### config.mk
export PLATFORM = ihp-sg13g2
export DESIGN_NAME = cv_ram_arb_flat
export DESIGN_NICKNAME = d
export VERILOG_FILES = /design/src/rtl/cv_ram_arb_if.sv /design/src/rtl/cv_ram_arb.sv /design/src/flat_wrapper.sv
export SDC_FILE = /design/constraint.sdc
export NUM_CORES = 1
export LEC_CHECK = 0
export BUFFER_PORTS_ARGS = -buffer_cell sg13g2_buf_4
export CAP_MARGIN = 10
export CORE_MARGIN = 25
export CORE_UTILIZATION = 45
export CTS_CLUSTER_DIAMETER = 120
export DETAILED_ROUTE_END_ITERATION = 16
export GPL_ROUTABILITY_DRIVEN = 1
export PLACE_DENSITY = 0.92
export SYNTH_ARGS = -nofsm -noshare
export SYNTH_HDL_FRONTEND = slang
export SYNTH_SLANG_ARGS = --single-unit
### constraint.sdc
create_clock -name clk -period 3 [get_ports clk]
set_input_delay 0.6 -clock clk [delete_from_list [all_inputs] [get_ports clk]]
set_output_delay 0.6 -clock clk [all_outputs]
set_load 0.005 [all_outputs]
### src/rtl/cv_ram_arb_if.sv
// Client-side bus of the RAM-port arbiter: per-requester request/lock/address/data
// bundles in, one-hot grant and shared read-return bus out.
interface cv_ram_arb_if #(
  parameter int N_REQ   = 4,
  parameter int D_WIDTH = 8,
  parameter int A_WIDTH = 10
);
  logic [N_REQ-1:0]         req;
  logic [N_REQ-1:0]         we;
  logic [N_REQ-1:0]         lock;
  logic [N_REQ*A_WIDTH-1:0] addr;
  logic [N_REQ*D_WIDTH-1:0] wdata;
  logic [N_REQ-1:0]         gnt;
  logic [N_REQ-1:0]         rvalid;
  logic [D_WIDTH-1:0]       rdata;

  modport master (
    output req, we, lock, addr, wdata,
    input  gnt, rvalid, rdata
  );

  modport slave (
    input  req, we, lock, addr, wdata,
    output gnt, rvalid, rdata
  );
endinterface

### src/rtl/cv_ram_arb.sv
// Round-robin arbiter sharing one read-first RAM port among N_REQ requesters,
// with a bounded lock for back-to-back accesses by one owner.
module cv_ram_arb #(
  parameter int N_REQ    = 4,
  parameter int D_WIDTH  = 8,
  parameter int A_WIDTH  = 10,
  parameter int LOCK_MAX = 16
) (
  input  logic               clk,
  input  logic               rst_n,
  cv_ram_arb_if.slave        bus,
  output logic [A_WIDTH-1:0] ram_addr,
  output logic               ram_wen,
  output logic               ram_ren,
  output logic [D_WIDTH-1:0] ram_wrdata,
  input  logic [D_WIDTH-1:0] ram_rddata
);
  localparam int          PW = (N_REQ > 1) ? $clog2(N_REQ) : 1;
  localparam int          LW = $clog2(LOCK_MAX + 1);
  localparam int unsigned NR = N_REQ;

  typedef enum logic {IDLE, LOCKED} state_t;

  state_t          state, state_n;
  logic [PW-1:0]   ptr, ptr_n;
  logic [PW-1:0]   owner, owner_n;
  logic [PW-1:0]   nr_id, nr_id_n;
  logic            nr_vld, nr_vld_n;
  logic [LW-1:0]   lcnt, lcnt_n, lcnt_inc;
  logic [N_REQ-1:0] rd_tag;

  logic [PW-1:0]   rr_idx, g_idx;
  logic            rr_found, g_any, locked_hold;

  // State register
  always_ff @(posedge clk or negedge rst_n) begin
    if (!rst_n) begin
      state  <= IDLE;
      ptr    <= '0;
      owner  <= '0;
      lcnt   <= '0;
      nr_vld <= 1'b0;
      nr_id  <= '0;
      rd_tag <= '0;
    end else begin
      state  <= state_n;
      ptr    <= ptr_n;
      owner  <= owner_n;
      lcnt   <= lcnt_n;
      nr_vld <= nr_vld_n;
      nr_id  <= nr_id_n;
      rd_tag <= bus.gnt & ~bus.we;
    end
  end

  // Round-robin search starting at ptr
  always_comb begin : rr_search
    int unsigned idx;
    idx      = 0;
    rr_found = 1'b0;
    rr_idx   = '0;
    for (int unsigned k = 0; k < NR; k++) begin
      idx = (32'(ptr) + k) % NR;
      if (!rr_found && bus.req[PW'(idx)]) begin
        rr_found = 1'b1;
        rr_idx   = PW'(idx);
      end
    end
  end

  // Output logic: grant selection and RAM port drive
  always_comb begin
    locked_hold = (state == LOCKED) && bus.req[owner];
    g_any       = rst_n && (locked_hold || rr_found);
    g_idx       = locked_hold ? owner : rr_idx;
    bus.gnt     = '0;
    ram_addr    = '0;
    ram_wrdata  = '0;
    ram_wen     = 1'b0;
    ram_ren     = 1'b0;
    if (g_any) begin
      bus.gnt[g_idx] = 1'b1;
      ram_addr       = bus.addr[g_idx*A_WIDTH +: A_WIDTH];
      ram_wrdata     = bus.wdata[g_idx*D_WIDTH +: D_WIDTH];
      ram_wen        = bus.we[g_idx];
      ram_ren        = ~bus.we[g_idx];
    end
  end

  assign bus.rvalid = rd_tag;
  assign bus.rdata  = ram_rddata;

  // Next-state logic
  always_comb begin
    state_n  = state;
    ptr_n    = ptr;
    owner_n  = owner;
    lcnt_n   = lcnt;
    nr_vld_n = 1'b0;
    nr_id_n  = nr_id;
    lcnt_inc = lcnt + 1'b1;
    if (g_any)
      ptr_n = (g_idx == PW'(N_REQ - 1)) ? '0 : g_idx + 1'b1;
    if (locked_hold) begin
      lcnt_n = lcnt_inc;
      if (bus.lock[owner] && (lcnt_inc < LW'(LOCK_MAX))) begin
        state_n = LOCKED;
      end else begin
        // Expiry with lock still held blocks that owner's lock for one arbitration
        state_n  = IDLE;
        nr_vld_n = bus.lock[owner];
        nr_id_n  = owner;
      end
    end else if (g_any && bus.lock[g_idx] && !(nr_vld && (nr_id == g_idx))) begin
      state_n = LOCKED;
      owner_n = g_idx;
      lcnt_n  = LW'(1);
    end else begin
      state_n = IDLE;
    end
  end
endmodule

### src/flat_wrapper.sv
// flat-port wrapper written by rule: the top's interface ports become plain ports
module cv_ram_arb_flat 
#(
  parameter int N_REQ    = 4,
  parameter int D_WIDTH  = 8,
  parameter int A_WIDTH  = 10,
  parameter int LOCK_MAX = 16
)
  (clk, rst_n, ram_addr, ram_wen, ram_ren, ram_wrdata, ram_rddata, bus_req, bus_we, bus_lock, bus_addr, bus_wdata, bus_gnt, bus_rvalid, bus_rdata);
  cv_ram_arb_if #(.N_REQ(N_REQ), .D_WIDTH(D_WIDTH), .A_WIDTH(A_WIDTH)) bus_i ();
  input  logic clk;
  input  logic rst_n;
  output logic [A_WIDTH-1:0] ram_addr;
  output logic ram_wen;
  output logic ram_ren;
  output logic [D_WIDTH-1:0] ram_wrdata;
  input  logic [D_WIDTH-1:0] ram_rddata;
  input wire logic [$bits(bus_i.req)-1:0] bus_req;
  input wire logic [$bits(bus_i.we)-1:0] bus_we;
  input wire logic [$bits(bus_i.lock)-1:0] bus_lock;
  input wire logic [$bits(bus_i.addr)-1:0] bus_addr;
  input wire logic [$bits(bus_i.wdata)-1:0] bus_wdata;
  output wire logic [$bits(bus_i.gnt)-1:0] bus_gnt;
  output wire logic [$bits(bus_i.rvalid)-1:0] bus_rvalid;
  output wire logic [$bits(bus_i.rdata)-1:0] bus_rdata;
  assign bus_i.req = bus_req;
  assign bus_i.we = bus_we;
  assign bus_i.lock = bus_lock;
  assign bus_i.addr = bus_addr;
  assign bus_i.wdata = bus_wdata;
  assign bus_gnt = bus_i.gnt;
  assign bus_rvalid = bus_i.rvalid;
  assign bus_rdata = bus_i.rdata;
  cv_ram_arb #(.N_REQ(N_REQ), .D_WIDTH(D_WIDTH), .A_WIDTH(A_WIDTH), .LOCK_MAX(LOCK_MAX)) u_core (.clk(clk), .rst_n(rst_n), .bus(bus_i), .ram_addr(ram_addr), .ram_wen(ram_wen), .ram_ren(ram_ren), .ram_wrdata(ram_wrdata), .ram_rddata(ram_rddata));
endmodule
### ihp-sg13g2_excerpts/config.mk
# From ihp-sg13g2/config.mk (excerpt)
# The design's config.mk overrides what is set with ?=.
export DONT_USE_CELLS += \
sg13g2_lgcp_1 \
sg13g2_sighold \
sg13g2_slgcp_1 \
sg13g2_dfrbp_2
export MIN_ROUTING_LAYER    ?= Metal2
export MAX_ROUTING_LAYER    ?= Metal5
### ihp-sg13g2_excerpts/tech.lef
# From ihp-sg13g2/lef/sg13g2_tech.lef (excerpt)
LAYER Metal2
  TYPE ROUTING ;
  DIRECTION VERTICAL ;
  PITCH 0.48 ;
  WIDTH 0.20 ;
END Metal2
LAYER Metal3
  TYPE ROUTING ;
  DIRECTION HORIZONTAL ;
  PITCH 0.42 ;
  WIDTH 0.20 ;
END Metal3
LAYER Metal4
  TYPE ROUTING ;
  DIRECTION VERTICAL ;
  PITCH 0.48 ;
  WIDTH 0.20 ;
END Metal4
LAYER Metal5
  TYPE ROUTING ;
  DIRECTION HORIZONTAL ;
  PITCH 0.42 ;
  WIDTH 0.20 ;
END Metal5
# From ihp-sg13g2/lef/sg13g2_stdcell.lef (excerpt)
SITE CoreSite
  CLASS CORE ;
  SIZE 0.48 BY 3.78 ;
END CoreSite
### ihp-sg13g2_excerpts/setRC.tcl
# From ihp-sg13g2/setRC.tcl (excerpt)
# kohm/um and pF/um, for estimates until the routed wires are extracted.
set_layer_rc -layer Metal2 -resistance 2.53519E-03 -capacitance 1.69121E-04
set_layer_rc -layer Metal3 -resistance 1.54329E-03 -capacitance 1.82832E-04
set_layer_rc -layer Metal4 -resistance 6.31424E-04 -capacitance 1.66454E-04
set_layer_rc -layer Metal5 -resistance 6.84051E-04 -capacitance 8.57431E-05
set_wire_rc -signal -resistance 2.07259E-03 -capacitance 1.73072E-04
set_wire_rc -clock -resistance 2.48603E-03 -capacitance 1.44812E-04
### ihp-sg13g2_excerpts/cells.lib
/* Parts of the Liberty data used for synthesis and timing (excerpt, values as in the source). It
   holds, for a selection of cell families, the type with the most instances after synthesis. It
   also covers part of the worst setup path after synthesis. Some of that path's arcs have their
   delay table, in full. Of an arc's conditions, only those that set its delay on the path are kept.
   Other cells, attributes and tables are omitted. */
/* ihp-sg13g2/lib/sg13g2_stdcell_typ_1p20V_25C.lib */
library (sg13g2_stdcell_typ_1p20V_25C) {
  delay_model : table_lookup;
  capacitive_load_unit (1,pf);
  leakage_power_unit : "1pW";
  time_unit : "1ns";
  voltage_unit : "1V";
  nom_temperature : 25;
  nom_voltage : 1.2;
  operating_conditions (sg13g2_stdcell_typ_1p20V_25C) {
    process : 1;
    temperature : 25;
    voltage : 1.2;
  }
  lu_table_template (TIMING_DELAY_7x7ds1) {
    variable_1 : input_net_transition;
    variable_2 : total_output_net_capacitance;
  }
  cell (sg13g2_a22oi_1) {
    area : 10.8486;
    pin (Y) {
      direction : "output";
      function : "!((A1*A2)+(B1*B2))";
      max_capacitance : 0.3;
      timing () {
        related_pin : "A2";
        timing_sense : negative_unate;
        timing_type : combinational;
        when : "(A1 * B1)";
        cell_rise (TIMING_DELAY_7x7ds1) {
          index_1 ("0.0186, 0.0966, 0.174, 0.3294, 0.6408, 1.263, 2.5074");
          index_2 ("0.001, 0.0234, 0.039, 0.0648, 0.108, 0.18, 0.3");
          values ( \
            "0.0613914, 0.19217, 0.281642, 0.430346, 0.678371, 1.09188, 1.78201", \
            "0.0914372, 0.225951, 0.315976, 0.46448, 0.713476, 1.12657, 1.81727", \
            "0.110246, 0.254308, 0.345001, 0.493732, 0.742196, 1.15669, 1.84546", \
            "0.135567, 0.304329, 0.400462, 0.552075, 0.801306, 1.21529, 1.90483", \
            "0.166234, 0.383976, 0.495571, 0.660718, 0.918833, 1.33579, 2.02576", \
            "0.19977, 0.497113, 0.636707, 0.833165, 1.12242, 1.56313, 2.26241", \
            "0.24372, 0.647254, 0.836079, 1.09066, 1.4424, 1.95054, 2.70573" \
          );
        }
      }
    }
    pin (A1) {
      direction : "input";
      capacitance : 0.00310361;
    }
    pin (A2) {
      direction : "input";
      capacitance : 0.00309569;
    }
    pin (B1) {
      direction : "input";
      capacitance : 0.00303787;
    }
    pin (B2) {
      direction : "input";
      capacitance : 0.00301539;
    }
  }
  cell (sg13g2_and2_1) {
    area : 9.072;
    cell_leakage_power : 137.61;
    pin (X) {
      direction : "output";
      function : "(A*B)";
      max_capacitance : 0.3;
      timing () {
        related_pin : "B";
        timing_sense : positive_unate;
        timing_type : combinational;
        cell_fall (TIMING_DELAY_7x7ds1) {
          index_1 ("0.0186, 0.0966, 0.174, 0.3294, 0.6408, 1.263, 2.5074");
          index_2 ("0.001, 0.0234, 0.039, 0.0648, 0.108, 0.18, 0.3");
          values ( \
            "0.0614448, 0.117965, 0.153018, 0.210706, 0.306659, 0.466508, 0.732921", \
            "0.0973659, 0.155017, 0.190214, 0.247848, 0.344, 0.503835, 0.770086", \
            "0.120862, 0.179861, 0.215178, 0.272913, 0.36892, 0.528953, 0.795142", \
            "0.154212, 0.216689, 0.252002, 0.309939, 0.406068, 0.566132, 0.832455", \
            "0.199945, 0.269128, 0.304506, 0.362277, 0.458214, 0.618285, 0.88465", \
            "0.256306, 0.336777, 0.373573, 0.431159, 0.526749, 0.68673, 0.952606", \
            "0.325908, 0.424188, 0.463893, 0.524454, 0.62005, 0.77953, 1.04597" \
          );
        }
      }
    }
    pin (A) {
      direction : "input";
      capacitance : 0.00254256;
    }
    pin (B) {
      direction : "input";
      capacitance : 0.00253612;
    }
  }
  cell (sg13g2_buf_1) {
    area : 7.2576;
    cell_leakage_power : 110.317;
    pin (X) {
      direction : "output";
      function : "A";
      max_capacitance : 0.3;
    }
    pin (A) {
      direction : "input";
      capacitance : 0.00226339;
    }
  }
  cell (sg13g2_buf_4) {
    area : 14.5152;
    pin (X) {
      direction : "output";
      function : "A";
      max_capacitance : 1.2;
      timing () {
        related_pin : "A";
        timing_sense : positive_unate;
        timing_type : combinational;
        cell_rise (TIMING_DELAY_7x7ds1) {
          index_1 ("0.0186, 0.0966, 0.174, 0.3294, 0.6408, 1.263, 2.5074");
          index_2 ("0.001, 0.0936, 0.156, 0.2592, 0.432, 0.72, 1.2");
          values ( \
            "0.0708627, 0.146472, 0.190494, 0.262318, 0.382614, 0.582578, 0.915767", \
            "0.112562, 0.189354, 0.233147, 0.305124, 0.425221, 0.625319, 0.958699", \
            "0.142069, 0.221334, 0.264958, 0.336668, 0.456993, 0.657009, 0.989728", \
            "0.186016, 0.270647, 0.313167, 0.384914, 0.504516, 0.704125, 1.03711", \
            "0.250398, 0.343617, 0.387176, 0.458528, 0.576566, 0.774763, 1.10751", \
            "0.343592, 0.452729, 0.497676, 0.567669, 0.685707, 0.882699, 1.21466", \
            "0.476174, 0.609273, 0.659483, 0.731131, 0.84833, 1.04444, 1.3752" \
          );
        }
      }
    }
    pin (A) {
      direction : "input";
      capacitance : 0.00370215;
    }
  }
  cell (sg13g2_dfrbpq_1) {
    area : 48.9888;
    cell_leakage_power : 510.516;
    pin (Q) {
      direction : "output";
      function : "IQ";
      max_capacitance : 0.3;
    }
    pin (CLK) {
      direction : "input";
      capacitance : 0.00276968;
    }
    pin (D) {
      direction : "input";
      capacitance : 0.00141962;
    }
    pin (RESET_B) {
      direction : "input";
      capacitance : 0.00508666;
    }
    ff (IQ,IQN) {
      clear : "RESET_B'";
      clocked_on : "CLK";
      next_state : "D";
    }
  }
  cell (sg13g2_mux4_1) {
    area : 38.1024;
    cell_leakage_power : 464.975;
    pin (X) {
      direction : "output";
      function : "(A0*(!S0*!S1))+(A1*(S0*!S1))+(A2*(!S0*S1))+(A3*(S0*S1))";
      max_capacitance : 0.3;
    }
    pin (A0) {
      direction : "input";
      capacitance : 0.0027824;
    }
    pin (A1) {
      direction : "input";
      capacitance : 0.00275974;
    }
    pin (A2) {
      direction : "input";
      capacitance : 0.00278105;
    }
    pin (A3) {
      direction : "input";
      capacitance : 0.00284281;
    }
    pin (S0) {
      direction : "input";
      capacitance : 0.00824878;
    }
    pin (S1) {
      direction : "input";
      capacitance : 0.00501805;
    }
  }
  cell (sg13g2_o21ai_1) {
    area : 9.072;
    cell_leakage_power : 126.64;
    pin (Y) {
      direction : "output";
      function : "!((A1+A2)*B1)";
      max_capacitance : 0.3;
    }
    pin (A1) {
      direction : "input";
      capacitance : 0.00337155;
    }
    pin (A2) {
      direction : "input";
      capacitance : 0.0033406;
    }
    pin (B1) {
      direction : "input";
      capacitance : 0.00320963;
    }
  }
}
* Yosys cells after proc, flatten, opt, wreduce, memory -nomap -nowiden *
Cells that the tools add are included.

word-level totals
  register bits after elaboration = 17
  bits of input ports = 94
  logic and storage cells = 88
  output and inout bits = 36

cells by class
  bitwise gates (word level) = 5
  $add $sub $neg = 5
  shift-type cells = 2
  order comparisons = 8
  reduce and logical (&&, ||, !) cells = 18
  equality and inequality tests = 2
  mux-type cells = 40
  $mul = 1

operator list
  kind                                                        count
  indexed part select 40 x 7 -> 10 bit                        1
  indexed part select 32 x 6 -> 8 bit                         1
  two-way mux 1 bit                                           20
  less-than comparator 2 x 3 -> 1 bit, second input constant  6
  binary-select mux 1 bit (select 2 bit)                      8
  two-way mux 2 bit                                           6
  logical AND 1 bit                                           10
  two-way mux 10 bit                                          1
  two-way mux 5 bit                                           2
  two-way mux 8 bit                                           1
  adder 5 x 1 -> 5 bit, second input constant                 1
  less-than comparator 5 bit, second input constant           1
  multiplier 2 x 3 -> 5 bit, second input constant            1
  adder 2 x 1 -> 2 bit, second input constant                 2
  adder 2 bit, second input constant                          2
  AND 4 bit                                                   1
  zero test 1 bit                                             4
  two-way mux 4 bit                                           1
  NOT 4 bit                                                   1
  AND reduction 2 bit                                         2
  NOT 1 bit                                                   3
  demux 1 bit (select 2 bit)                                  1
  equality test 2 bit                                         1
  equality test 2 bit, second input constant                  1
  3 further kinds                                             3

* Longest topological paths before layout *
  depth after elaboration = 19
  mapped depth = 10
  gate-level depth less buffers = 8

* Worst setup path after synthesis *
OpenSTA, ideal clock, no wires.

  path kind = input to output
  from = input port bus_req[0]
  to = output port ram_addr[7]
  path slack = 0.722 ns
  buffers on the path = 3
  required time = 2.400 ns
  data arrival time = 1.678 ns
  stages on the path = 9
  cell sequence = mux2_2 a22oi_1 buf_4 nor2b_2 nor2_1 buf_4 buf_8 mux4_1 and2_1

on the way
  longest elaborated chain between the ends = 16
  elaborated cells between the ends (all ways) = 31
  classes of those cells = mul (1); shift (1); mux (20); reduce/logical (9)

RTL lines
  what                                     line                source
  from (decl)                              flat_wrapper.sv:18  input wire logic [$bits(bus_i.req)-1:0] bus_req;
  binary-select mux 1 bit (select 2 bit)   cv_ram_arb.sv:64    if (!rr_found && bus.req[PW'(idx)]) begin
  two-way mux 1 bit (not written as such)  cv_ram_arb.sv:64
  two-way mux 1 bit                        cv_ram_arb.sv:64
  zero test 1 bit                          cv_ram_arb.sv:64
  logical AND 1 bit                        cv_ram_arb.sv:64
  two-way mux 1 bit                        cv_ram_arb.sv:64
  zero test 1 bit                          cv_ram_arb.sv:64
  logical AND 1 bit                        cv_ram_arb.sv:64
  two-way mux 1 bit                        cv_ram_arb.sv:64
  zero test 1 bit                          cv_ram_arb.sv:64
  logical AND 1 bit                        cv_ram_arb.sv:64
  two-way mux 2 bit                        cv_ram_arb.sv:64
  two-way mux 2 bit                        cv_ram_arb.sv:75    g_idx = locked_hold ? owner : rr_idx;
  multiplier 2 x 3 -> 5 bit                cv_ram_arb.sv:83    ram_addr = bus.addr[g_idx*A_WIDTH +: A_WIDTH];
  indexed part select 40 x 7 -> 10 bit     cv_ram_arb.sv:83
  two-way mux 10 bit (*)                   cv_ram_arb.sv:81    if (g_any) begin
  to (decl)                                flat_wrapper.sv:13  output logic [A_WIDTH-1:0] ram_addr;

Mark *: on every way between the ends. The rest lies on a longest branch, timed or not. The select of a mux whose other input is x is not followed.

* Worst setup path in the final report *
  from = input port bus_req[0]
  to = output port ram_addr[9]

Same word-level chain as after synthesis.

* The excerpt's cells in the synthesized netlist *
cells by type
  library cell      count  area of all instances (um^2)
  and2_1            23     208.7
  mux4_1            20     762.0
  dfrbpq_1          17     832.8
  o21ai_1           13     117.9
  buf_1             12     87.1
  a22oi_1           4      43.4
  buf_4             2      29.0
  other types (26)  82     856.4
  all cells         173    2937.4

* Worst setup path after synthesis, arc by arc *
OpenSTA, ideal clock, no wires.

launch
  path kind = input to output
  input arrival = 0.6000 ns

arcs
  library cell  pins   transitions  input transition (ns)  fanout  load capacitance (pF)  arc delay (ns)  arrival at the output (ns)
  mux2_2        A0->X  fall->fall   0.0000                 3       0.0089                 0.1246          0.7246
  a22oi_1       A2->Y  fall->rise   0.0452                 4       0.0118                 0.1353          0.8600
  buf_4         A->X   rise->rise   0.1381                 10      0.0359                 0.1578          1.0178
  nor2b_2       A->Y   rise->fall   0.0565                 4       0.0146                 0.0499          1.0677
  nor2_1        B->Y   fall->rise   0.0403                 1       0.0039                 0.0591          1.1269
  buf_4         A->X   rise->rise   0.0544                 6       0.0654                 0.1430          1.2698
  buf_8         A->X   rise->rise   0.0808                 10      0.0669                 0.1121          1.3820
  mux4_1        S0->X  rise->fall   0.0484                 1       0.0025                 0.2153          1.5973
  and2_1        B->X   fall->fall   0.0382                 1       0.0050                 0.0806          1.6779

end of the path
  data arrival time = 1.6779 ns
  required time = 2.4000 ns
  path slack = 0.7221 ns

==> impl_metrics.env <==
export IMPL_crit_path_end_kind="output port"
export IMPL_reg2reg_slack_ns=1.19
export IMPL_synth_most_common_cell="and2_1"
export IMPL_synth_common_cells="and2_1, mux4_1, dfrbpq_1"
export IMPL_hold_start="u_core.lcnt[3]"
export IMPL_cp_startpoint="bus_req[0]"
export IMPL_num_rows=20
export IMPL_path_cells="buf_4, mux2_2, a22oi_1, and3_1, nor2_1, buf_2, mux4_1, and2_1, buf_4"
export IMPL_crit_slowest_cell="nor2_1"
export IMPL_p_int_mw=1.016
export IMPL_clkLatencyLatePin_ns=0.18
export IMPL_syn_area_per_cell_um2=16.98
export IMPL_reg2regPathDepth=8
export IMPL_max_stage_delay_ns=0.28
export IMPL_portBuffers=113
export IMPL_whs_ns=0.3164
export IMPL_seq_area_frac_synth=0.2835
export IMPL_grt_max_degree=9
export IMPL_die_h_um=130.8
export IMPL_diodes=0
export IMPL_core_area_mm2=0.006060
export IMPL_overflow=0
export IMPL_ys_warn_count=1
export IMPL_comb_power_share=0.603
export IMPL_reg2reg_from="u_core.ptr[1]"
export IMPL_metal2_usage=0.2331
export IMPL_grt_setup_unrepaired="false"
export IMPL_ys_types=33
export IMPL_power_density_mw_per_mm2=318.0
export IMPL_tightest_slew_ns=0.3258
export IMPL_dieArea_mm2=0.01711
export IMPL_tapCellCount=0
export IMPL_outcome="complete, no violations"
export IMPL_grt_pass1_wl_um=14390
export IMPL_clock_sinks=17
export IMPL_hold_viol_final=0
export IMPL_drc_errors=0
export IMPL_critPathBufInv=3
export IMPL_cts_root_buf="buf_4"
export IMPL_power_frac_seq=0.315
export IMPL_skew_ns=0.006209
export IMPL_gr_usage_metal3=0.09719
export IMPL_cpMostUsedCell="buf_4"
export IMPL_yosys_register_bits=17
export IMPL_final_setup_tns_ns=0
export IMPL_grt_pass1_vias=1829
export IMPL_dr_total_vias=1696
export IMPL_yosys_top_cells_area="dfrbpq_1, mux4_1, and2_1"
export IMPL_die_w_um=130.8
export IMPL_drv_slew=0
export IMPL_swShare=0.2984
export IMPL_cts_resized_gates=0
export IMPL_start_kind="input port"
export IMPL_start_util=0.4847
export IMPL_irDropWorstVdd_uv=6324
export IMPL_synth_nets=267
export IMPL_synth_top_area_frac=0.2835
export IMPL_hold_path_class="register to register"
export IMPL_rr_endpoint="u_core.owner[1]"
export IMPL_synth_cell_area_mm2=0.002938
export IMPL_grtUsageTotal=0.07857
export IMPL_syn_to_final_growth_pct=55.10
export IMPL_drtPass1Iterations=4
export IMPL_metal4_usage=0
export IMPL_hpwl_um=8960
export IMPL_syn_instance_count=173
export IMPL_wl_per_cell_um=34.74
export IMPL_yosys_most_used_dff="dfrbpq_1"
export IMPL_io_pins=130
export IMPL_path_delay_family="simple AND/OR/NAND/NOR gates"
export IMPL_max_cap_violations=0
export IMPL_period_minus_slack_ns=2.752
export IMPL_fin_nets=382
export IMPL_min_to="u_core.lcnt[3]"
export IMPL_fmax_ghz=0.3633
export IMPL_dr_first_iter_drc_count=191
export IMPL_cts_buffers=5
export IMPL_crit_fanout=7
export IMPL_yosysTopAreaCell="dfrbpq_1"
export IMPL_p_sw_mw=0.4323
export IMPL_grt_busiest_layer="Metal2"
export IMPL_p_clk_frac=0.082
export IMPL_fin_total_pwr_mw=1.449
export IMPL_crit_arrival_ns=2.15
export IMPL_cts_tree="done"
export IMPL_final_layout_size_suffix_gt1_frac=0.4464
export IMPL_antenna_left=0
export IMPL_relSlewSlack=0.8701
export IMPL_holdBufCountCts=0
export IMPL_crit_cells=9
export IMPL_max_clock_path_buffers=2
export IMPL_setup_viol=0
export IMPL_via_per_inst=5.869
export IMPL_htreeDepth=2
export IMPL_required_ns=2.40
export IMPL_holdPathStages=2
export IMPL_antenna_found_initial=0
export IMPL_path_class="input port to output port"
export IMPL_clkTransAtPathRegs_ns=0.03
export IMPL_fanout_violations=0
export IMPL_cts_setup_buffers=0
export IMPL_drt_wl_total_um=10040
export IMPL_period_share=0.9175
export IMPL_p_leak_nw=141.5
export IMPL_routabilityCongestion=0.5559
-- registers in the layout, indices dropped and copies added, names as in the netlist --
name and count:
u_core.lcnt 5, u_core.nr_vld 1, u_core.owner 2, u_core.ptr 2, u_core.nr_id 2, u_core.bus.rvalid 4, u_core.state 1
-- layout make-up --
type	instances	area [um^2]
inverters	9	48.99
multi-input cells	130	1847
fillers	257	1504
clock buffers	5	72.58
clock inverters	3	16.33
repair buffers	125	1738
flip-flops and latches	17	832.8
-- metrics by stage --
stage	setup WS, ns	instances	util	cell area [um^2]
finish	0.2475	289	0.7518	4556
CTS	0.2503	289	0.7518	4556
detailed placement	0.2759	281	0.7371	4467
floorplan	0.7221	173	-	2938
global route	0.1586	289	0.7518	4556
global placement	0.3525	281	0.7371	4467
-- how the worst max path moves through the flow --
| stage | end | slack (ns) |
|---|---|---|
| 6_report | ram_addr[9] | 0.25 |
| 5_1_grt | ram_addr[9] | 0.16 |
| 4_1_cts | ram_addr[9] | 0.25 |
| 3_5_place_dp | ram_addr[9] | 0.28 |
| 3_3_place_gp | ram_wrdata[7] | 0.35 |
| 2_1_floorplan | ram_addr[7] | 0.72 |
-- power by group through the flow --
stage,Sequential [mW],Combinational [mW],Clock (mW)
after CTS,0.456,0.875,0.120
after detailed placement,0.459,0.870,0
after global routing,0.465,0.933,0.130
after global placement,0.457,0.849,0
final,0.457,0.873,0.119
after floorplan,0.441,0.650,0
-- routing by layer --
metal / wire (um) / share of wire / up-vias
Metal5: 0 / 0 / -
Metal3: 3393 / 0.34 / 26
Metal2: 6478 / 0.65 / 786
Metal1: - / - / 884
Metal4: 168 / 0.017 / 0
-- tightest hold or removal path, cell delays in order (launching register included) --
cell and delay (ns):
dfrbpq_1 0.17, inv_1 0.05, a22oi_1 0.06
-- kinds of logic after synthesis --
logic type | count (synthesis) | synth area share
DFF | 17 | 0.2835
muxes | 27 | 0.3039
buffers and inverters | 26 | 0.08771
xor gates and xnor gates | 2 | 0.009883
AOI/OAI and AO/OA | 31 | 0.1031
and+or+nand+nor | 70 | 0.2119
-- layout by cell type, fill, tap and decap left out, drive strengths merged, types with 2 or more instances in the layout --
| cell | count |
|---|---|
| a21oi | 12 |
| a22oi | 4 |
| and2 | 23 |
| buf | 130 |
| dfrbpq | 17 |
| inv | 12 |
| mux2 | 7 |
| mux4 | 20 |
| nand2 | 10 |
| nand2b | 4 |
| nand3 | 6 |
| nor2 | 13 |
| nor2b | 4 |
| nor3 | 5 |
| o21ai | 13 |
| or2 | 2 |
Note: power is estimated with default switching activity, not from simulation.
